This run uses the ASAP7 PDK with modified .lib files. The gates' delay, capacitance and power values were changed, so the results differ from those of the original ASAP7. The other PDK files (.lef, .gds, wire RC) are unchanged.

## src/rtl/alsu.sv

```systemverilog
// Arithmetic-logic-shift unit with registered inputs and registered result.
// Invalid requests blink the leds output every cycle until a valid request arrives.
module alsu #(
    parameter string INPUT_PRIORITY = "A",
    parameter string FULL_ADDER     = "ON"
) (
    input  logic        clk,
    input  logic        rst,
    input  logic [2:0]  A,
    input  logic [2:0]  B,
    input  logic        cin,
    input  logic        serial_in,
    input  logic        red_op_A,
    input  logic        red_op_B,
    input  logic [2:0]  opcode,
    input  logic        bypass_A,
    input  logic        bypass_B,
    input  logic        direction,
    output logic [15:0] leds,
    output logic [5:0]  out
);

    localparam bit PRIO_A   = (INPUT_PRIORITY == "A");
    localparam bit USE_CARRY = (FULL_ADDER == "ON");

    localparam logic [2:0] OP_AND    = 3'b000;
    localparam logic [2:0] OP_XOR    = 3'b001;
    localparam logic [2:0] OP_ADD    = 3'b010;
    localparam logic [2:0] OP_MULT   = 3'b011;
    localparam logic [2:0] OP_SHIFT  = 3'b100;
    localparam logic [2:0] OP_ROTATE = 3'b101;

    logic [2:0]  a_q, b_q, opcode_q;
    logic        cin_q, serial_in_q, red_op_a_q, red_op_b_q;
    logic        bypass_a_q, bypass_b_q, direction_q;
    logic [5:0]  out_q, out_d;
    logic [15:0] leds_q, leds_d;

    logic        use_a_bypass;
    logic        use_a_reduce;
    logic        invalid;
    logic [5:0]  a_ext, b_ext;

    always_ff @(posedge clk) begin
        if (!rst) begin
            a_q         <= '0;
            b_q         <= '0;
            opcode_q    <= '0;
            cin_q       <= 1'b0;
            serial_in_q <= 1'b0;
            red_op_a_q  <= 1'b0;
            red_op_b_q  <= 1'b0;
            bypass_a_q  <= 1'b0;
            bypass_b_q  <= 1'b0;
            direction_q <= 1'b0;
            out_q       <= '0;
            leds_q      <= '0;
        end else begin
            a_q         <= A;
            b_q         <= B;
            opcode_q    <= opcode;
            cin_q       <= cin;
            serial_in_q <= serial_in;
            red_op_a_q  <= red_op_A;
            red_op_b_q  <= red_op_B;
            bypass_a_q  <= bypass_A;
            bypass_b_q  <= bypass_B;
            direction_q <= direction;
            out_q       <= out_d;
            leds_q      <= leds_d;
        end
    end

    // When both flags of a pair are set, the priority parameter breaks the tie.
    assign use_a_bypass = bypass_a_q && (!bypass_b_q || PRIO_A);
    assign use_a_reduce = red_op_a_q && (!red_op_b_q || PRIO_A);

    assign invalid = (opcode_q[2:1] == 2'b11) ||
                     ((red_op_a_q || red_op_b_q) && (opcode_q[2:1] != 2'b00));

    assign a_ext = {3'b000, a_q};
    assign b_ext = {3'b000, b_q};

    always_comb begin
        out_d  = '0;
        leds_d = '0;
        if (bypass_a_q || bypass_b_q) begin
            out_d = use_a_bypass ? a_ext : b_ext;
        end else if (invalid) begin
            leds_d = ~leds_q;
        end else begin
            case (opcode_q)
                OP_AND: begin
                    if (use_a_reduce)    out_d = {5'b0, &a_q};
                    else if (red_op_b_q) out_d = {5'b0, &b_q};
                    else                 out_d = {3'b0, a_q & b_q};
                end
                OP_XOR: begin
                    if (use_a_reduce)    out_d = {5'b0, ^a_q};
                    else if (red_op_b_q) out_d = {5'b0, ^b_q};
                    else                 out_d = {3'b0, a_q ^ b_q};
                end
                OP_ADD:  out_d = a_ext + b_ext + {5'b0, cin_q & USE_CARRY};
                OP_MULT: out_d = a_ext * b_ext;
                OP_SHIFT: begin
                    if (direction_q) out_d = {out_q[4:0], serial_in_q};
                    else             out_d = {serial_in_q, out_q[5:1]};
                end
                OP_ROTATE: begin
                    if (direction_q) out_d = {out_q[4:0], out_q[5]};
                    else             out_d = {out_q[0], out_q[5:1]};
                end
                default: out_d = '0;
            endcase
        end
    end

    assign out  = out_q;
    assign leds = leds_q;

endmodule

```

## config.mk

```make
export PLATFORM = asap7
export DESIGN_NAME = alsu
export DESIGN_NICKNAME = d
export VERILOG_FILES = /design/src/rtl/alsu.sv
export SDC_FILE = /design/constraint.sdc
export NUM_CORES = 1
export LEC_CHECK = 0
export BUFFER_PORTS_ARGS = -buffer_cell BUFx2_ASAP7_75t_R
export CAP_MARGIN = 5
export CORE_MARGIN = 2
export CORE_UTILIZATION = 50
export CORNER = TC
export DETAILED_ROUTE_END_ITERATION = 10
export PLACE_DENSITY = 0.86
export SLEW_MARGIN = 20
export SYNTH_ARGS = -nofsm -noshare
export SYNTH_HDL_FRONTEND = slang
export SYNTH_SLANG_ARGS = --single-unit
export TC_NLDM_LIB_FILES = /design/modified/asap7sc7p5t_AO_RVT_TT_nldm_211120.lib /design/modified/asap7sc7p5t_INVBUF_RVT_TT_nldm_220122.lib /design/modified/asap7sc7p5t_OA_RVT_TT_nldm_211120.lib /design/modified/asap7sc7p5t_SIMPLE_RVT_TT_nldm_211120.lib /design/modified/asap7sc7p5t_SEQ_RVT_TT_nldm_220123.lib
```

## constraint.sdc

```tcl
# times in ps, capacitances in fF
create_clock -name clk -period 190 [get_ports clk]
set_input_delay 38 -clock clk [delete_from_list [all_inputs] [get_ports clk]]
set_output_delay 38 -clock clk [all_outputs]
set_load 0.5 [all_outputs]
```

## asap7_excerpts/config.mk

```make
# Some lines of asap7/config.mk
# The design's config.mk overrides what is set with ?=.
export DONT_USE_CELLS          = *x1p*_ASAP7* *xp*_ASAP7*
export DONT_USE_CELLS          += SDF* ICG*
export IO_PLACER_H             ?= M4
export IO_PLACER_V             ?= M5
export MIN_ROUTING_LAYER       ?= M2
export MIN_CLK_ROUTING_LAYER   ?= M4
export MAX_ROUTING_LAYER       ?= M7
```

## asap7_excerpts/tech.lef

```lef
# Some lines of asap7/lef/asap7_tech_1x_201209.lef
LAYER M1
  TYPE ROUTING ;
  DIRECTION VERTICAL ;
  PITCH 0.036 ;
  WIDTH 0.018 ;
END M1
LAYER M2
  TYPE ROUTING ;
  DIRECTION HORIZONTAL ;
  WIDTH 0.018 ;
  PITCH 0.045 0.036 ;
END M2
LAYER M3
  TYPE ROUTING ;
  DIRECTION VERTICAL ;
  PITCH 0.036 ;
  WIDTH 0.018 ;
END M3
LAYER M4
  TYPE ROUTING ;
  DIRECTION HORIZONTAL ;
  PITCH 0.048 ;
  WIDTH 0.024 ;
END M4
LAYER M5
  TYPE ROUTING ;
  DIRECTION VERTICAL ;
  PITCH 0.048 ;
  WIDTH 0.024 ;
END M5
LAYER M6
  TYPE ROUTING ;
  DIRECTION HORIZONTAL ;
  PITCH 0.064 ;
  WIDTH 0.032 ;
END M6
LAYER M7
  TYPE ROUTING ;
  DIRECTION VERTICAL ;
  PITCH 0.064 ;
  WIDTH 0.032 ;
  TYPE ROUTING ;
  DIRECTION VERTICAL ;
END M7
# Some lines of asap7/lef/asap7sc7p5t_28_R_1x_220121a.lef
SITE asap7sc7p5t
  CLASS CORE ;
  SIZE 0.054 BY 0.270 ;
END asap7sc7p5t
```

## asap7_excerpts/setRC.tcl

```tcl
# Some lines of asap7/setRC.tcl
# Resistance in kohm and capacitance in fF, per um of wire. Final timing uses extracted values instead.
set_layer_rc -layer M2 -resistance 4.62311E-02 -capacitance 1.84542E-01
set_layer_rc -layer M3 -resistance 3.63251E-02 -capacitance 1.53955E-01
set_layer_rc -layer M4 -resistance 2.03083E-02 -capacitance 1.89434E-01
set_layer_rc -layer M5 -resistance 1.93005E-02 -capacitance 1.71593E-01
set_layer_rc -layer M6 -resistance 1.18619E-02 -capacitance 1.76146E-01
set_layer_rc -layer M7 -resistance 1.25311E-02 -capacitance 1.47030E-01
set_wire_rc -signal -resistance 3.23151E-02 -capacitance 1.73323E-01
set_wire_rc -clock -resistance 5.13971E-02 -capacitance 1.44549E-01
```

## asap7_excerpts/modified/cells.lib

```liberty
/* Modified .lib (not the original ASAP7 values) */
/* Excerpt of the modified library that the flow read. Cells: for some kinds of gate, the type with
   the most total area after synthesis of run 1. It also covers part of the worst setup path after
   layout of run 1. Delay tables are given for some arcs of that path, cut to the rows and columns
   near its slews and loads. Of an arc's conditions, only those that set its delay on the path are
   kept. The other tables are samples, cut to their first index points. All files have the units and
   conditions of the first. Other cells, attributes and tables are omitted. */
/* /design/modified/asap7sc7p5t_AO_RVT_TT_nldm_211120.lib (modified) */
library (asap7sc7p5t_AO_RVT_TT_nldm_211120) {
  delay_model : table_lookup;
  capacitive_load_unit (1,ff);
  leakage_power_unit : "1pW";
  time_unit : "1ps";
  voltage_unit : "1V";
  input_threshold_pct_fall : 50;
  input_threshold_pct_rise : 50;
  nom_voltage : 0.7;
  output_threshold_pct_fall : 50;
  output_threshold_pct_rise : 50;
  slew_lower_threshold_pct_fall : 10;
  slew_lower_threshold_pct_rise : 10;
  slew_upper_threshold_pct_fall : 90;
  slew_upper_threshold_pct_rise : 90;
  lu_table_template (delay_template_7x7_x1) {
    variable_1 : input_net_transition;
    variable_2 : total_output_net_capacitance;
  }
  cell (AO221x1_ASAP7_75t_R) {
    area : 0.1458;
    leakage_power () {
      value : 136.963;
    }
    pin (Y) {
      direction : output;
      function : "(A1 * A2) + (B1 * B2) + (C)";
      max_capacitance : 46.08;
    }
    pin (A1) {
      direction : input;
      capacitance : 0.36809;
      rise_capacitance : 0.362638;
      fall_capacitance : 0.36809;
    }
    pin (A2) {
      direction : input;
      capacitance : 0.341333;
      rise_capacitance : 0.339606;
      fall_capacitance : 0.341333;
    }
    pin (B1) {
      direction : input;
      capacitance : 0.403912;
      rise_capacitance : 0.403763;
      fall_capacitance : 0.403912;
    }
    pin (B2) {
      direction : input;
      capacitance : 0.378264;
      rise_capacitance : 0.378264;
      fall_capacitance : 0.373936;
    }
    pin (C) {
      direction : input;
      capacitance : 0.375693;
      rise_capacitance : 0.370697;
      fall_capacitance : 0.375693;
    }
  }
  cell (AO22x2_ASAP7_75t_R) {
    area : 0.1458;
    pin (Y) {
      direction : output;
      function : "(A1 * A2) + (B1 * B2)";
      max_capacitance : 92.16;
      timing () {
        related_pin : "A2";
        timing_sense : positive_unate;
        timing_type : combinational;
        when : "(A1 * !B1 * B2)";
        cell_fall (delay_template_7x7_x1) {
          index_1 ("5, 10, 20");
          index_2 ("1.44, 2.88, 5.76");
          values ( \
            "14.2687, 16.1948, 19.3774", \
            "15.0011, 16.9302, 20.1126", \
            "16.3952, 18.3224, 21.5042" \
          );
        }
      }
    }
    pin (A1) {
      direction : input;
      capacitance : 0.397951;
      rise_capacitance : 0.397951;
      fall_capacitance : 0.397135;
    }
    pin (A2) {
      direction : input;
      capacitance : 0.435769;
      rise_capacitance : 0.43065;
      fall_capacitance : 0.435769;
    }
    pin (B1) {
      direction : input;
      capacitance : 0.425965;
      rise_capacitance : 0.425965;
      fall_capacitance : 0.41944;
    }
    pin (B2) {
      direction : input;
      capacitance : 0.456215;
      rise_capacitance : 0.456192;
      fall_capacitance : 0.456215;
    }
  }
}
/* /design/modified/asap7sc7p5t_INVBUF_RVT_TT_nldm_220122.lib (modified) */
library (asap7sc7p5t_INVBUF_RVT_TT_nldm_211120) {
  lu_table_template (delay_template_7x7_x1) {
    variable_1 : input_net_transition;
    variable_2 : total_output_net_capacitance;
  }
  power_lut_template (power_template_7x7_x1) {
    variable_1 : input_transition_time;
    variable_2 : total_output_net_capacitance;
  }
  cell (BUFx3_ASAP7_75t_R) {
    area : 0.08748;
    pin (Y) {
      direction : output;
      function : "A";
      max_capacitance : 92.16;
      timing () {
        related_pin : "A";
        timing_sense : positive_unate;
        timing_type : combinational;
        cell_fall (delay_template_7x7_x1) {
          index_1 ("40, 80, 160");
          index_2 ("1.44, 2.88");
          values ( \
            "27.0995, 29.3353", \
            "35.3299, 37.7353", \
            "46.5823, 49.319" \
          );
        }
      }
    }
    pin (A) {
      direction : input;
      capacitance : 0.478488;
      rise_capacitance : 0.478488;
      fall_capacitance : 0.47847;
    }
  }
  cell (BUFx6f_ASAP7_75t_R) {
    area : 0.1458;
    leakage_power () {
      value : 540.239;
    }
    pin (Y) {
      direction : output;
      function : "A";
      max_capacitance : 184.32;
    }
    pin (A) {
      direction : input;
      capacitance : 0.914181;
      rise_capacitance : 0.913284;
      fall_capacitance : 0.914181;
    }
  }
  cell (INVx1_ASAP7_75t_R) {
    area : 0.04374;
    leakage_power () {
      value : 76.7382;
    }
    pin (Y) {
      direction : output;
      function : "!A";
      max_capacitance : 46.08;
      timing () {
        related_pin : "A";
        timing_sense : negative_unate;
        timing_type : combinational;
        cell_rise (delay_template_7x7_x1) {
          index_1 ("5, 10");
          index_2 ("0.72, 1.44");
          values ( \
            "3.93708, 5.60951", \
            "4.95864, 6.62106" \
          );
        }
      }
      internal_power () {
        related_pin : "A";
        rise_power (power_template_7x7_x1) {
          index_1 ("5, 10, 20");
          index_2 ("0.72, 1.44");
          values ( \
            "0.150754, 0.154699", \
            "0.144134, 0.147855", \
            "0.141813, 0.144165" \
          );
        }
      }
    }
    pin (A) {
      direction : input;
      capacitance : 0.657124;
      rise_capacitance : 0.657124;
      fall_capacitance : 0.656826;
    }
  }
}
/* /design/modified/asap7sc7p5t_OA_RVT_TT_nldm_211120.lib (modified) */
library (asap7sc7p5t_OA_RVT_TT_nldm_211120) {
  lu_table_template (delay_template_7x7_x1) {
    variable_1 : input_net_transition;
    variable_2 : total_output_net_capacitance;
  }
  cell (OA211x2_ASAP7_75t_R) {
    area : 0.11664;
    leakage_power () {
      value : 239.253;
    }
    pin (Y) {
      direction : output;
      function : "(A1 * B * C) + (A2 * B * C)";
      max_capacitance : 92.16;
      timing () {
        related_pin : "A2";
        timing_sense : positive_unate;
        timing_type : combinational;
        cell_fall (delay_template_7x7_x1) {
          index_1 ("5, 10");
          index_2 ("1.44, 2.88");
          values ( \
            "29.9799, 33.7518", \
            "31.2426, 35.0033" \
          );
        }
      }
    }
    pin (A1) {
      direction : input;
      capacitance : 0.512497;
      rise_capacitance : 0.507279;
      fall_capacitance : 0.512497;
    }
    pin (A2) {
      direction : input;
      capacitance : 0.542753;
      rise_capacitance : 0.542484;
      fall_capacitance : 0.542753;
    }
    pin (B) {
      direction : input;
      capacitance : 0.413503;
      rise_capacitance : 0.413503;
      fall_capacitance : 0.406926;
    }
    pin (C) {
      direction : input;
      capacitance : 0.424677;
      rise_capacitance : 0.424677;
      fall_capacitance : 0.415649;
    }
  }
}
/* /design/modified/asap7sc7p5t_SIMPLE_RVT_TT_nldm_211120.lib (modified) */
library (asap7sc7p5t_SIMPLE_RVT_TT_nldm_211120) {
  lu_table_template (delay_template_7x7_x1) {
    variable_1 : input_net_transition;
    variable_2 : total_output_net_capacitance;
  }
  power_lut_template (power_template_7x7_x1) {
    variable_1 : input_transition_time;
    variable_2 : total_output_net_capacitance;
  }
  cell (AND2x2_ASAP7_75t_R) {
    area : 0.08748;
    leakage_power () {
      value : 253.138;
    }
    pin (Y) {
      direction : output;
      function : "(A * B)";
      max_capacitance : 92.16;
      timing () {
        related_pin : "A";
        timing_sense : positive_unate;
        timing_type : combinational;
        cell_rise (delay_template_7x7_x1) {
          index_1 ("5, 10");
          index_2 ("1.44, 2.88, 5.76");
          values ( \
            "19.033, 22.5426, 28.6403", \
            "20.2194, 23.7184, 29.8396" \
          );
        }
      }
      internal_power () {
        related_pin : "B";
        rise_power (power_template_7x7_x1) {
          index_1 ("5, 10");
          index_2 ("1.44, 2.88");
          values ( \
            "0.302918, 0.316632", \
            "0.297067, 0.31063" \
          );
        }
      }
    }
    pin (A) {
      direction : input;
      capacitance : 0.376994;
      rise_capacitance : 0.376994;
      fall_capacitance : 0.36668;
    }
    pin (B) {
      direction : input;
      capacitance : 0.410531;
      rise_capacitance : 0.410299;
      fall_capacitance : 0.410531;
    }
  }
  cell (FAx1_ASAP7_75t_R) {
    area : 0.20412;
    leakage_power () {
      value : 176.117;
    }
    pin (CON) {
      direction : output;
      function : "(!A * !B) + (!A * !CI) + (!B * !CI)";
      max_capacitance : 46.08;
      timing () {
        related_pin : "A";
        timing_sense : negative_unate;
        timing_type : combinational;
        cell_rise (delay_template_7x7_x1) {
          index_1 ("5, 10, 20");
          index_2 ("0.72, 1.44");
          values ( \
            "9.71465, 12.5644", \
            "10.5238, 13.4008", \
            "11.9718, 14.8452" \
          );
        }
      }
    }
    pin (SN) {
      direction : output;
      function : "(A * B * !CI) + (A * !B * CI) + (!A * B * CI) + (!A * !B * !CI)";
      max_capacitance : 46.08;
    }
    pin (A) {
      direction : input;
      capacitance : 1.42503;
      rise_capacitance : 1.42217;
      fall_capacitance : 1.42503;
    }
    pin (B) {
      direction : input;
      capacitance : 1.55743;
      rise_capacitance : 1.55677;
      fall_capacitance : 1.55743;
    }
    pin (CI) {
      direction : input;
      capacitance : 1.16568;
      rise_capacitance : 1.16399;
      fall_capacitance : 1.16568;
    }
  }
  cell (NAND2x1_ASAP7_75t_R) {
    area : 0.08748;
    leakage_power () {
      value : 87.5861;
    }
    pin (Y) {
      direction : output;
      function : "(!A) + (!B)";
      max_capacitance : 46.08;
      timing () {
        related_pin : "A";
        timing_sense : negative_unate;
        timing_type : combinational;
        cell_rise (delay_template_7x7_x1) {
          index_1 ("5, 10, 20");
          index_2 ("0.72, 1.44");
          values ( \
            "7.99037, 10.2728", \
            "9.31123, 11.6686", \
            "12.128, 14.441" \
          );
        }
      }
    }
    pin (A) {
      direction : input;
      capacitance : 1.00008;
      rise_capacitance : 1.00008;
      fall_capacitance : 0.963511;
    }
    pin (B) {
      direction : input;
      capacitance : 1.00023;
      rise_capacitance : 0.998731;
      fall_capacitance : 1.00023;
    }
  }
  cell (NOR2x1_ASAP7_75t_R) {
    area : 0.08748;
    leakage_power () {
      value : 134.583;
    }
    pin (Y) {
      direction : output;
      function : "(!A * !B)";
      max_capacitance : 46.08;
      timing () {
        related_pin : "A";
        timing_sense : negative_unate;
        timing_type : combinational;
        cell_rise (delay_template_7x7_x1) {
          index_1 ("5, 10, 20");
          index_2 ("0.72, 1.44, 2.88");
          values ( \
            "7.69181, 10.017, 14.5977", \
            "8.93795, 11.2815, 15.886", \
            "10.9165, 13.5242, 18.1535" \
          );
        }
      }
    }
    pin (A) {
      direction : input;
      capacitance : 0.871183;
      rise_capacitance : 0.838456;
      fall_capacitance : 0.871183;
    }
    pin (B) {
      direction : input;
      capacitance : 0.884947;
      rise_capacitance : 0.884947;
      fall_capacitance : 0.882798;
    }
  }
  cell (OR2x2_ASAP7_75t_R) {
    area : 0.08748;
    leakage_power () {
      value : 147.182;
    }
    pin (Y) {
      direction : output;
      function : "(A) + (B)";
      max_capacitance : 92.16;
    }
    pin (A) {
      direction : input;
      capacitance : 0.562456;
      rise_capacitance : 0.549958;
      fall_capacitance : 0.562456;
    }
    pin (B) {
      direction : input;
      capacitance : 0.578048;
      rise_capacitance : 0.578048;
      fall_capacitance : 0.57671;
    }
  }
  cell (OR3x1_ASAP7_75t_R) {
    area : 0.08748;
    pin (Y) {
      direction : output;
      function : "(A) + (B) + (C)";
      max_capacitance : 46.08;
      timing () {
        related_pin : "A";
        timing_sense : positive_unate;
        timing_type : combinational;
        cell_fall (delay_template_7x7_x1) {
          index_1 ("5, 10, 20");
          index_2 ("0.72, 1.44");
          values ( \
            "16.2199, 18.4845", \
            "16.8749, 19.1402", \
            "18.6832, 20.943" \
          );
        }
      }
    }
    pin (A) {
      direction : input;
      capacitance : 0.656575;
      rise_capacitance : 0.656575;
      fall_capacitance : 0.654247;
    }
    pin (B) {
      direction : input;
      capacitance : 0.613899;
      rise_capacitance : 0.601335;
      fall_capacitance : 0.613899;
    }
    pin (C) {
      direction : input;
      capacitance : 0.614216;
      rise_capacitance : 0.60048;
      fall_capacitance : 0.614216;
    }
  }
  cell (XNOR2x2_ASAP7_75t_R) {
    area : 0.16038;
    leakage_power () {
      value : 193.96;
    }
    pin (Y) {
      direction : output;
      function : "(A * B) + (!A * !B)";
      max_capacitance : 92.16;
      timing () {
        related_pin : "B";
        timing_sense : negative_unate;
        timing_type : combinational;
        when : "!A";
        cell_rise (delay_template_7x7_x1) {
          index_1 ("10, 20");
          index_2 ("1.44, 2.88");
          values ( \
            "16.9503, 18.8201", \
            "18.6517, 20.5356" \
          );
        }
      }
    }
    pin (A) {
      direction : input;
      capacitance : 0.81703;
      rise_capacitance : 0.81345;
      fall_capacitance : 0.81703;
    }
    pin (B) {
      direction : input;
      capacitance : 0.789892;
      rise_capacitance : 0.789892;
      fall_capacitance : 0.702047;
    }
  }
}
/* /design/modified/asap7sc7p5t_SEQ_RVT_TT_nldm_220123.lib (modified) */
library (asap7sc7p5t_SEQ_RVT_TT_nldm_220123) {
  lu_table_template (delay_template_7x7) {
    variable_1 : input_net_transition;
    variable_2 : total_output_net_capacitance;
  }
  power_lut_template (passive_power_template_7x1) {
    variable_1 : input_transition_time;
  }
  cell (DFFHQNx1_ASAP7_75t_R) {
    area : 0.2916;
    leakage_power () {
      value : 204.466;
    }
    pin (QN) {
      direction : output;
      function : "IQN";
      max_capacitance : 46.08;
      timing () {
        related_pin : "CLK";
        timing_sense : non_unate;
        timing_type : rising_edge;
        cell_fall (delay_template_7x7) {
          index_1 ("20, 40, 80");
          index_2 ("2.88, 5.76");
          values ( \
            "58.1984, 69.5095", \
            "63.3197, 74.6327", \
            "70.3641, 81.6841" \
          );
        }
      }
    }
    pin (CLK) {
      direction : input;
      capacitance : 0.351305;
      rise_capacitance : 0.351106;
      fall_capacitance : 0.351305;
      internal_power () {
        when : "(!D * !QN)";
        fall_power (passive_power_template_7x1) {
          index_1 ("5, 10");
          values ( \
            "0.866494, 0.861312" \
          );
        }
      }
    }
    pin (D) {
      direction : input;
      capacitance : 0.413528;
      rise_capacitance : 0.413528;
      fall_capacitance : 0.411222;
    }
    ff (IQN,IQNN) {
      clocked_on : "CLK";
      next_state : "!D";
    }
  }
}
```

Results with the modified .lib:
The excerpt's cells in the synthesized netlist of run 1:

Cells by type
* DFFHQNx1: number 38, area 11.081 um2
* AND2x2: number 26, area 2.274 um2
* INVx1: number 41, area 1.793 um2
* AO221x1: number 7, area 1.021 um2
* FAx1: number 4, area 0.816 um2
* OA211x2: number 7, area 0.816 um2
* NAND2x1: number 9, area 0.787 um2
* BUFx6f: number 5, area 0.729 um2
* XNOR2x2: number 4, area 0.642 um2
* BUFx3: number 7, area 0.612 um2
* NOR2x1: number 7, area 0.612 um2
* OR2x2: number 4, area 0.350 um2
* OR3x1: number 2, area 0.175 um2
* AO22x2: number 1, area 0.146 um2
* types not in the excerpt (17): number 61, area 6.823 um2
* total: number 223, area 28.679 um2

Slew, load and delay along the final worst setup path of run 1:

Loads are pin plus wire capacitance. Wire resistance can move a delay away from a plain table lookup.

* kind: reg-to-reg
* clock arrival at the launching flip-flop: 46.1 ps

Arcs
* DFFHQNx1: pins CLK->QN, transitions rise->fall, wire delay to the input 0.0 ps, input slew 27.7 ps, fanout 5, load 4.59 fF, arc delay 66.7 ps
* BUFx3: pins A->Y, transitions fall->fall, wire delay to the input 0.2 ps, input slew 43.8 ps, fanout 3, load 2.83 fF, arc delay 29.9 ps
* XNOR2x2: pins B->Y, transitions fall->rise, wire delay to the input 0.3 ps, input slew 12.0 ps, fanout 1, load 0.87 fF, arc delay 16.5 ps
* XNOR2x2: pins B->Y, transitions rise->fall, wire delay to the input 0.1 ps, input slew 5.7 ps, fanout 1, load 0.59 fF, arc delay 18.3 ps
* OA211x2: pins A2->Y, transitions fall->fall, wire delay to the input 0.0 ps, input slew 5.1 ps, fanout 1, load 0.81 fF, arc delay 28.3 ps
* OR3x1: pins A->Y, transitions fall->fall, wire delay to the input 0.1 ps, input slew 12.5 ps, fanout 1, load 0.52 fF, arc delay 16.7 ps
* AO22x2: pins A2->Y, transitions fall->fall, wire delay to the input 0.0 ps, input slew 6.5 ps, fanout 1, load 0.49 fF, arc delay 13.2 ps

* arrival: 236.6 ps
* data required time: 236.1 ps
* path slack: -0.5 ps

Results with the modified .lib:
==> run metrics, run 1 <==
status finished with violations; failing checks setup timing; clock root buffer BUFx2; CP Depth 6; Post-Syn Area per Cell 0.129 µm²; largest net degree at the start of global routing 17; clk sinks 38; clock share of power 0.238; Die Wd 11.6 µm; via count 1,935; Total Die Area 134 µm²; Placer Congestion 0.537; first-pass GRT wire length 815 µm; Rows 27; num ports 40; clock latency at the later pin of the worst-skew pair 47 ps; worst r2r dst out[0]$_SDFF_PN0_; register area share after synthesis 0.386; TritonCTS clock tree done; dpl cell area 33.1 µm²; main flop type after synthesis DFFHQNx1; vias per cell 5.81; vias in the first global route 1,748; Remaining DRCs 0; Tcrit/Tclk final 1.00; relative slew slack 0.849; DRT Wirelength 493 µm; Initial Utilization 0.524; fin area 34.7 µm²; total gr overflow 0; DRT Pass-1 Iters 4; initial drt markers 60; I/O Buffers 39; peak per-stage delay on the critical path 67 ps; flop2flop setup slack -0.5 ps; Final Power 654 µW; Tmin final 191 ps; worst path bufs/invs 1; Hold Slack 4.92 ps; asr flop ratio synth 0; DRT antenna net count 0; sum of negative setup slack -0.605 ps; Syn Std Cell Area 28.7 µm²; Fin. Hold Viols 0; Total GRT Usage 0.0460; CP Launch Type register; Max H-tree Level 2; Slew @ Worst Pin 48.4 ps; Crit Path Category register to register; WP data required 236 ps; post-synthesis register bit count 38; Core Region 54.7 µm²; Final setup viols 2; Yosys warnings 1; clock transition at the registers of the reported paths 29 ps; Net Switching 106 µW; Crit path max-delay family flip-flops; wire length per cell 1.48 µm; CTS buffer count 5; Leak 41.5 nW; Seq pwr share 0.582; worst path arrival time 237 ps; HP Class input port to register; syn_nets 245; R2R Path Start a_q[0]$_SDFF_PN0_; antenna cells 0; CP endpoint out[0]$_SDFF_PN0_; Gate power share 0.180; Max-cap violations 0; hpwl dp 413 µm; pwr dens 18,900 mW/mm²; share of layout cells above drive strength 1 0.498; Finished Layout Cells 333; crit-path max FO 5; highest clock rate 5.25 GHz; worst setup margin -0.532 ps; sw frac 0.162; clk buf depth 2; CP Capture Type register; internal power 548 µW; synthesis-to-finish area growth 20.9%; Clock Skew 4.72 ps; RSZ-0062 raised after global routing yes; peak supply drop 5.70 mV; Critical Path Slowest Stage Cell DFFHQNx1; Post-Syn Instances 223; max-slew violations 0; Critical Path, Cell by Cell BUFx3 -> XNOR2x2 -> XNOR2x2 -> OA211x2 -> OR3x1 -> AO22x2; critical path's most frequent cell XNOR2x2; launch point of the critical path a_q[0]$_SDFF_PN0_; hold_sp red_op_B; synth unique cells 31; R2R depth 6; fin nets 300; die span in y 11.6 µm; Placed Instances 316
[cell type report]
| class | count | area, µm² |
|---|---|---|
| Fill cell | 292 | 20.0 |
| Multi-Input combinational cell | 123 | 13.9 |
| Sequential cell | 38 | 11.1 |
| Timing Repair Buffer | 67 | 5.48 |
| Inverter | 43 | 1.92 |
| Tap cell | 54 | 1.57 |
| Clock buffer | 7 | 0.642 |
| Clock inverter | 1 | 0.0729 |
[cell usage in the layout, fill, tap and decap left out, types with 2 or more instances in the layout]
cell type	n
XNOR2x2	4
INVx1	40
AND2x2	25
AND2x4	12
AO32x1	3
FAx1	4
BUFx3	21
OR3x1	2
AND3x1	7
OAI22x1	3
XNOR2x1	2
BUFx6f	4
DFFHQNx1	36
AND5x1	2
OR2x2	4
AO221x1	7
AO21x1	8
NOR2x1	6
DFFHQNx2	2
INVx2	3
AND4x1	8
BUFx2	48
NAND2x1	9
OA211x2	7
MAJx2	3
[through the flow]
step	worst slack, ps	util
floorplan	-6.34	-
global placement	3.13	0.605
detailed placement	1.39	0.605
CTS	0.416	0.621
global route	-3.85	0.634
finish	-0.532	0.634
[state kept, by name, indices dropped and copies added, names as in the netlist]
signal,count
bypass_a_q,1
out,6
bypass_b_q,1
leds,16
direction_q,1
red_op_b_q,1
opcode_q,3
cin_q,1
a_q,3
serial_in_q,1
red_op_a_q,1
b_q,3
[synthesized netlist by cell type, types with 4 or more instances]
cell type,count,area share
OA211x2,7,0.028
DFFHQNx1,38,0.39
BUFx6f,5,0.025
AND4x1,8,0.028
XNOR2x2,4,0.022
NOR2x1,7,0.021
BUFx2,5,0.013
INVx1,41,0.063
AND3x1,7,0.021
AND2x2,26,0.079
OR2x2,4,0.012
AO221x1,7,0.036
NAND2x1,9,0.027
AO21x1,8,0.024
FAx1,4,0.028
AND2x4,11,0.056
BUFx3,7,0.021
[layer usage]
metal,share of wire,up-vias,wire [µm],GRT usage
M7,0,-,0,0
M6,0,0,0,0
M5,0.037,0,18,0.0176
M4,0.11,24,53,0.0215
M3,0.47,114,230,0.0888
M2,0.39,993,191,0.0966
M1,-,804,-,-
[power by group through the flow]
stage	clock, mW	sequential (mW)	combinational, mW
3_3_place_gp	0	0.395	0.110
2_1_floorplan	0	0.391	0.0930
6_report	0.156	0.380	0.117
3_5_place_dp	0	0.395	0.111
4_1_cts	0.158	0.380	0.113
5_1_grt	0.167	0.381	0.122
[repair_timing]
action	CTS	global route
hold buffers	0	3
resized for setup	0	3
setup buffers	2	4
endpoints found under the setup margin	2	6
pin swaps	0	4
endpoints found under the hold margin	0	3
[cells by family after synthesis]
family                   Yosys count  share of synthesized area
XOR/XNOR                           7                     0.0402
flip-flops                        38                      0.386
buffers and inverters             62                      0.134
AND/OR/NAND/NOR                   77                      0.264
adder cells (fa/ha/maj)            7                     0.0422
AO/OA/AOI/OAI                     32                      0.133
[worst min-delay path by stage]
stage | endpoint | cells past startpoint
final | red_op_b_q$_SDFF_PN0_ | 2
after global routing | out[0]$_SDFF_PN0_ | 2
after CTS | out[0]$_SDFF_PN0_ | 2
after detailed placement | leds[1]$_SDFF_PP0_ | 1
after global placement | leds[4]$_SDFF_PP0_ | 1
after floorplan | a_q[0]$_SDFF_PN0_ | 1
No activity file was read; power rests on OpenSTA's default activity.
==> inputs of run 2 (changes only) <==
ABC_AREA = 1   (was default)
PLACE_DENSITY = 0.85   (was 0.86)
Results with the modified .lib:
==> run 2 against run 1 <==
The run still ends with setup timing unresolved. Cell area is 8.7% higher. Count of clock-buffer cells in the layout is 2 lower. Area after synthesis is 8.4% higher. Setup slack got worse by 0.12 ps. Die area rose by 5.5%. Clock power shrank 24%. Sequential power about the same. Routed wire length is 13% higher. Global-route usage rose by 0.44 points. Combinational power grew 9%. Register-to-register slack hardly changed. Utilization rose by 0.31 points. Critical path type unchanged. Critical endpoint is now out[4]$_SDFF_PP0_.
==> run metrics, run 2 <==
register area share after synthesis 0.356 (-0.0301); M2 Wirelength 196 µm (+2.6%); clock latency at the later pin of the worst-skew pair 47 ps (about the same); pwr dens 16,600 mW/mm² (-12%); Total Die Area 141 µm² (+5.5%); CP Launch Type register; HP Class input port to register; Yosys warnings 1 (unchanged); Net Switching 125 µW (+19%); Crit Path Category register to register; share of layout cells above drive strength 1 0.362 (-0.136); crit-path max FO 4 (-1); M4 GRT Util 0.0319 (+0.0103); internal power 499 µW (-8.8%); Post-synth top cells 76 x INVx1, 38 x DFFHQNx1, 27 x NAND2x1; DRT antenna net count 0 (unchanged); worst path arrival time 230 ps (-7 ps); antenna cells 0 (unchanged); sw frac 0.201 (+0.0389); CP Capture Type register; Post-Syn Area per Cell 0.116 µm² (-10%); fin nets 358 (+19%); DRT Wirelength 556 µm (+13%); clk buf depth 2 (unchanged); Area contributors post-synth DFFHQNx1 36%, INVx1 11%, NAND2x1 7.6%, AOI21x1 7.5%, AND4x2 6.0%; Worst Hold End a_q[1]$_SDFF_PN0_; main flop type after synthesis DFFHQNx1; Max H-tree Level 2 (unchanged); initial drt markers 48 (-20%); I/O Buffers 39 (unchanged); max reg flops 16 (unchanged); clk sinks 38 (unchanged); TritonCTS clock tree done; Sequential Area 11.1 µm² (-0.26%); Hold Slack 14.1 ps (+9.14 ps); RSZ-0062 raised after global routing yes; sum of negative setup slack -0.654 ps (-0.0486 ps); gr busiest metal M3; Total GRT Usage 0.0504 (+0.00441); flop2flop setup slack -0.7 ps (about the same); area of the multi-input gates 15.0 µm² (+8.2%); commonest non-fill, non-tap cell in the layout INVx1; routed length on M4 70 µm (+32%); Setup WS pre-CTS -3.36 ps (-4.75 ps); Clock Skew 3.84 ps (-0.886 ps); top-count cell post-synth INVx1; syn_nets 291 (+19%); M3 usage 0.0998 (+0.0111); status finished with violations; M2 GRT Util 0.0992 (+0.00259); relative slew slack 0.760 (-0.0891); highest clock rate 5.25 GHz (about the same); hold_sp A[1]; clock transition at the registers of the reported paths 29 ps (about the same); M3 WL 264 µm (+15%); Placer Congestion 0.542 (+1.0%); hpwl dp 449 µm (+8.7%); post-CTS sizing 0 (unchanged); wire length per cell 1.41 µm (-4.4%); Initial Utilization 0.525 (+0.00125); first-pass GRT wire length 936 µm (+15%); worst r2r dst out[4]$_SDFF_PP0_; total gr overflow 0 (unchanged); vias per cell 5.45 (-6.3%); clock root buffer BUFx2; Remaining DRCs 0 (unchanged); Die Wd 11.9 µm (+2.7%); Seq pwr share 0.607 (+0.025); asr flop ratio synth 0 (unchanged); Tmin final 191 ps (+0.122 ps); Yosys top cell by area DFFHQNx1; post-synthesis register bit count 38 (unchanged); synth unique cells 30 (-3.2%); Leak 39.2 nW (-5.5%); max-slew violations 0 (unchanged); vias in the first global route 2,162 (+24%); peak supply drop 3.96 mV (-30%); largest net degree at the start of global routing 25 (+8); CTS buffer count 5 (unchanged); Post-Syn Instances 269 (+21%); WP data required 229 ps (-7 ps); R2R Path Start a_q[1]$_SDFF_PN0_; Syn Std Cell Area 31.1 µm² (+8.4%); via count 2,140 (+11%); failing checks setup timing; Tcrit/Tclk final 1.00 (about the same); worst setup margin -0.654 ps (-0.122 ps); Slew @ Worst Pin 76.9 ps (+28.5 ps); Max-cap violations 0 (unchanged); DRT Pass-1 Iters 2 (-2); Rows 28 (+3.7%); R2R depth 11 (+5); clock share of power 0.190 (-0.048); Filler Cell Count 314 (+7.5%); num ports 40 (unchanged); hold path depth 4 (+2); synthesis-to-finish area growth 21.2%; Core Region 59.2 µm² (+8.2%); top cell type's share of synthesized area 0.356 (-0.0301); Gate power share 0.203 (+0.023); die span in y 11.9 µm (+2.7%); most frequent cells in the layout 76 x INVx1, 60 x BUFx2, 38 x DFFHQNx1; Final setup viols 1 (-1); Fin. Hold Viols 0 (unchanged)
run 2: worst max path at each step:
stage / start / to / slack (ps) / cells past startpoint
2_1_floorplan: a_q[0]$_SDFF_PN0_ / out[4]$_SDFF_PP0_ / 1 / 11
3_3_place_gp: a_q[1]$_SDFF_PN0_ / out[4]$_SDFF_PP0_ / 1 / 10
3_5_place_dp: a_q[1]$_SDFF_PN0_ / out[4]$_SDFF_PP0_ / -3 / 10
4_1_cts: a_q[1]$_SDFF_PN0_ / out[4]$_SDFF_PP0_ / 0.6 / 10
5_1_grt: a_q[1]$_SDFF_PN0_ / out[4]$_SDFF_PP0_ / -6 / 11
6_report: a_q[1]$_SDFF_PN0_ / out[4]$_SDFF_PP0_ / -0.7 / 11
run 2: cell type report:
cell class,count,share of cell area
Clock buffer,5,0.00967
Clock inverter,3,0.00503
Inverter,78,0.0932
Multi-Input combinational cell,137,0.398
Sequential cell,38,0.294
Tap cell,56,0.0433
Timing Repair Buffer,76,0.157
run 2: kinds of logic after synthesis:
group                      synth area share
and+or+nand+nor                       0.245
adders and majority gates            0.0305
xor gates and xnor gates             0.0464
AOI/OAI and AO/OA                     0.159
buffers and inverters                 0.163
DFF                                   0.356
run 2: power by group through the flow:
stage          combinational, mW  sequential [mW]  clock, mW
3_5_place_dp               0.118            0.395          0
3_3_place_gp               0.117            0.394          0
6_report                   0.127            0.379      0.118
2_1_floorplan             0.0962            0.392          0
5_1_grt                    0.133            0.380      0.127
4_1_cts                    0.126            0.379      0.120
run 2: metrics by stage:
stage | instance area [µm²] | total power, mW | instances | utilization
final | 37.7 | 0.625 | 393 | 0.637
after global routing | 37.7 | 0.640 | 393 | 0.637
after CTS | 37.5 | 0.626 | 391 | 0.634
after detailed placement | 35.8 | 0.513 | 367 | 0.605
after global placement | 35.8 | 0.511 | 367 | 0.605
after floorplan | 31.3 | 0.488 | 269 | -
run 2: repair_timing:
| action | 4_1_cts | 5_1_grt |
|---|---|---|
| setup endpoints to repair | 1 | 2 |
| pin swaps | 1 | 2 |
| hold buffers | 16 | 0 |
| endpoints found under the hold margin | 16 | 0 |
| setup buffers | 0 | 2 |
run 2: per-layer routing:
layer  share of wire  vias up
M1                 -      934
M2              0.35     1066
M3              0.47      117
M4              0.13       23
M5             0.045        0
M6                 0        0
M7                 0        -
run 2: worst max-delay path, cell delays in order (launching register included):
cell and delay [ps]:
DFFHQNx1 66, NOR2x2 16, XOR2x2 22, XNOR2x2 14
NOR2x1 7, INVx1 6, FAx1 8, INVx1 6
OA21x2 19, INVx1 4, AO21x1 11, AOI21x1 5
==> inputs of run 3 (changes only) <==
CORE_ASPECT_RATIO = 1.75   (was default)
Results with the modified .lib:
==> run 3 against run 2 <==
Largest power group unchanged. The run now ends clean. Setup slack better by 2.2 ps. Routed wire length is 0.36% higher. Combinational power hardly changed.
==> run metrics, run 3 (synthesis results as in run 2) <==
pwr dens 16,400 mW/mm² (-0.89%); Crit Path Category register to register; highest clock rate 5.31 GHz (+1.2%); antenna cells 0 (unchanged); via count 2,181 (+1.9%); die span in y 14.4 µm (+21%); post-CTS sizing 0 (unchanged); clk buf depth 2 (unchanged); vias in the first global route 2,189 (+1.2%); routed length on M4 40 µm (-43%); Total GRT Usage 0.0506 (+0.000185); peak supply drop 10.0 mV (+150%); fin nets 354 (-1.1%); M2 Wirelength 162 µm (-17%); Fin. Hold Viols 0 (unchanged); M3 WL 330 µm (+25%); Slew @ Worst Pin 73.2 ps (-3.62 ps); clock transition at the registers of the reported paths 31 ps (about the same); peak per-stage delay on the critical path 64 ps (-2 ps); DRT antenna net count 0 (unchanged); worst setup margin 1.53 ps (+2.19 ps); clk sinks 38 (unchanged); clock root buffer BUFx2; share of layout cells above drive strength 1 0.354 (-0.00766); hpwl dp 477 µm (+6.3%); Critical Path Slowest Stage Cell DFFHQNx1; num ports 40 (unchanged); WP data required 227 ps (-2 ps); Setup WS pre-CTS -1.95 ps (+1.41 ps); final core occ 0.627 (-0.00971); DRT Pass-1 Iters 4 (+2); I/O Buffers 39 (unchanged); initial drt markers 22 (-54%); Leak 38.3 nW (-2.5%); commonest non-fill, non-tap cell in the layout INVx1; status complete, no violations; total gr overflow 0 (unchanged); max reg flops 16 (unchanged); vias per cell 5.33 (-2.1%); critical path's most frequent cell INVx1; CTS buffer count 5 (unchanged); Tcrit/Tclk final 0.992 (-0.0115); max-slew violations 0 (unchanged); crit-path max FO 4 (unchanged); Filler Cell Count 299 (-4.8%); DRT Wirelength 558 µm (+0.36%); worst path arrival time 226 ps (-4 ps); Initial Utilization 0.515 (-0.0104); Placer Congestion 0.526 (-3.0%); Final Power 622 µW (-0.43%); hold path depth 4 (unchanged); largest net degree at the start of global routing 25 (unchanged); Max-cap violations 0 (unchanged); Core Region 60.4 µm² (+2.0%); most frequent cells in the layout 76 x INVx1, 60 x BUFx2, 38 x DFFHQNx1; Tmin final 188 ps (-2.19 ps); Remaining DRCs 0 (unchanged); Max H-tree Level 2 (unchanged); Critical Path, Cell by Cell NOR2x2 -> XOR2x2 -> NAND2x1 -> AND2x2 -> FAx1 -> INVx1 -> OA21x2 -> INVx1 -> AO21x1 -> AOI21x1; Rows 38 (+36%); CP Launch Type register; post-CTS setup buffers 0 (unchanged); first-pass GRT wire length 953 µm (+1.8%); TritonCTS clock tree done; R2R depth 10 (-1); Final setup viols 0 (-1); Total Die Area 144 µm² (+1.8%); CP Capture Type register; Clock Skew 4.48 ps (+0.645 ps); RSZ-0062 raised after global routing yes; Die Wd 9.96 µm (-16%); clock latency at the later pin of the worst-skew pair 48 ps (about the same); sum of negative setup slack 0 ps (+0.654 ps); relative slew slack 0.771 (+0.0113); HP Class input port to register; synthesis-to-finish area growth 21.8%; wire length per cell 1.36 µm (-3.6%)
==> run 3: cell count changes in the layout (fill, tap and decap cells not counted) <==
cell | before | now
BUFx3 | 20 | 17
BUFx6f | 1 | 0
==> run 3: area by class of cell <==
| type | count | area, µm² | area share |
|---|---|---|---|
| well taps | 76 | 2.22 | 0.0585 |
| clock buffers | 5 | 0.365 | 0.00963 |
| repair buffers | 72 | 5.50 | 0.145 |
| inverters | 78 | 3.51 | 0.0928 |
| clock inverters | 3 | 0.190 | 0.00501 |
| flip-flops and latches | 38 | 11.1 | 0.293 |
| multi-input cells | 137 | 15.0 | 0.396 |
==> run 3: timing repair <==
action | in CTS | in global routing
hold endpoints to repair | 16 | 0
endpoints found under the setup margin | 1 | 2
cloned | 0 | 0
pin swaps | 1 | 1
hold buffers | 16 | 0
==> run 3: power breakdown <==
part	internal, mW	switching [mW]
logic	0.0740	0.0503
clock network	0.0511	0.0670
registers	0.372	0.00798
total	0.497	0.125
==> run 3: path summary, 6_finish.rpt <==
path | startpoint | to | slack [ps]
setup / recovery | a_q[1]$_SDFF_PN0_ | out[4]$_SDFF_PP0_ | 2
hold / removal | opcode[0] | opcode_q[0]$_SDFF_PN0_ | 12
setup reg to reg | a_q[1]$_SDFF_PN0_ | out[4]$_SDFF_PP0_ | 2
hold reg to reg | leds[0]$_SDFF_PP0_ | leds[0]$_SDFF_PP0_ | 51
==> run 3: layer usage <==
metal | vias up | global-route usage | part of all wire
M1 | 926 | - | -
M2 | 1128 | 0.0775 | 0.29
M3 | 100 | 0.123 | 0.59
M4 | 27 | 0.0216 | 0.072
M5 | 0 | 0.0202 | 0.043
M6 | 0 | 0 | 0
M7 | - | 0 | 0
==> run 3: stage by stage <==
| step | instances | hold slack [ps] | area [µm²] |
|---|---|---|---|
| global route | 409 | 8.01 | 37.9 |
| floorplan | 269 | 36.1 | 31.3 |
| detailed placement | 385 | 51.9 | 36.1 |
| CTS | 409 | 11.3 | 37.9 |
| global placement | 385 | 51.6 | 36.1 |
| finish | 409 | 12.5 | 37.9 |
==> run 3: critical path, delay by kind of cell, from the launching register on <==
kind / cells / cell delay (ps)
xor+xnor: 1 / 17
flops: 1 / 64
compound gates: 3 / 35
simple gates: 3 / 44
buf+inv: 2 / 10
fa+ha+maj: 1 / 8
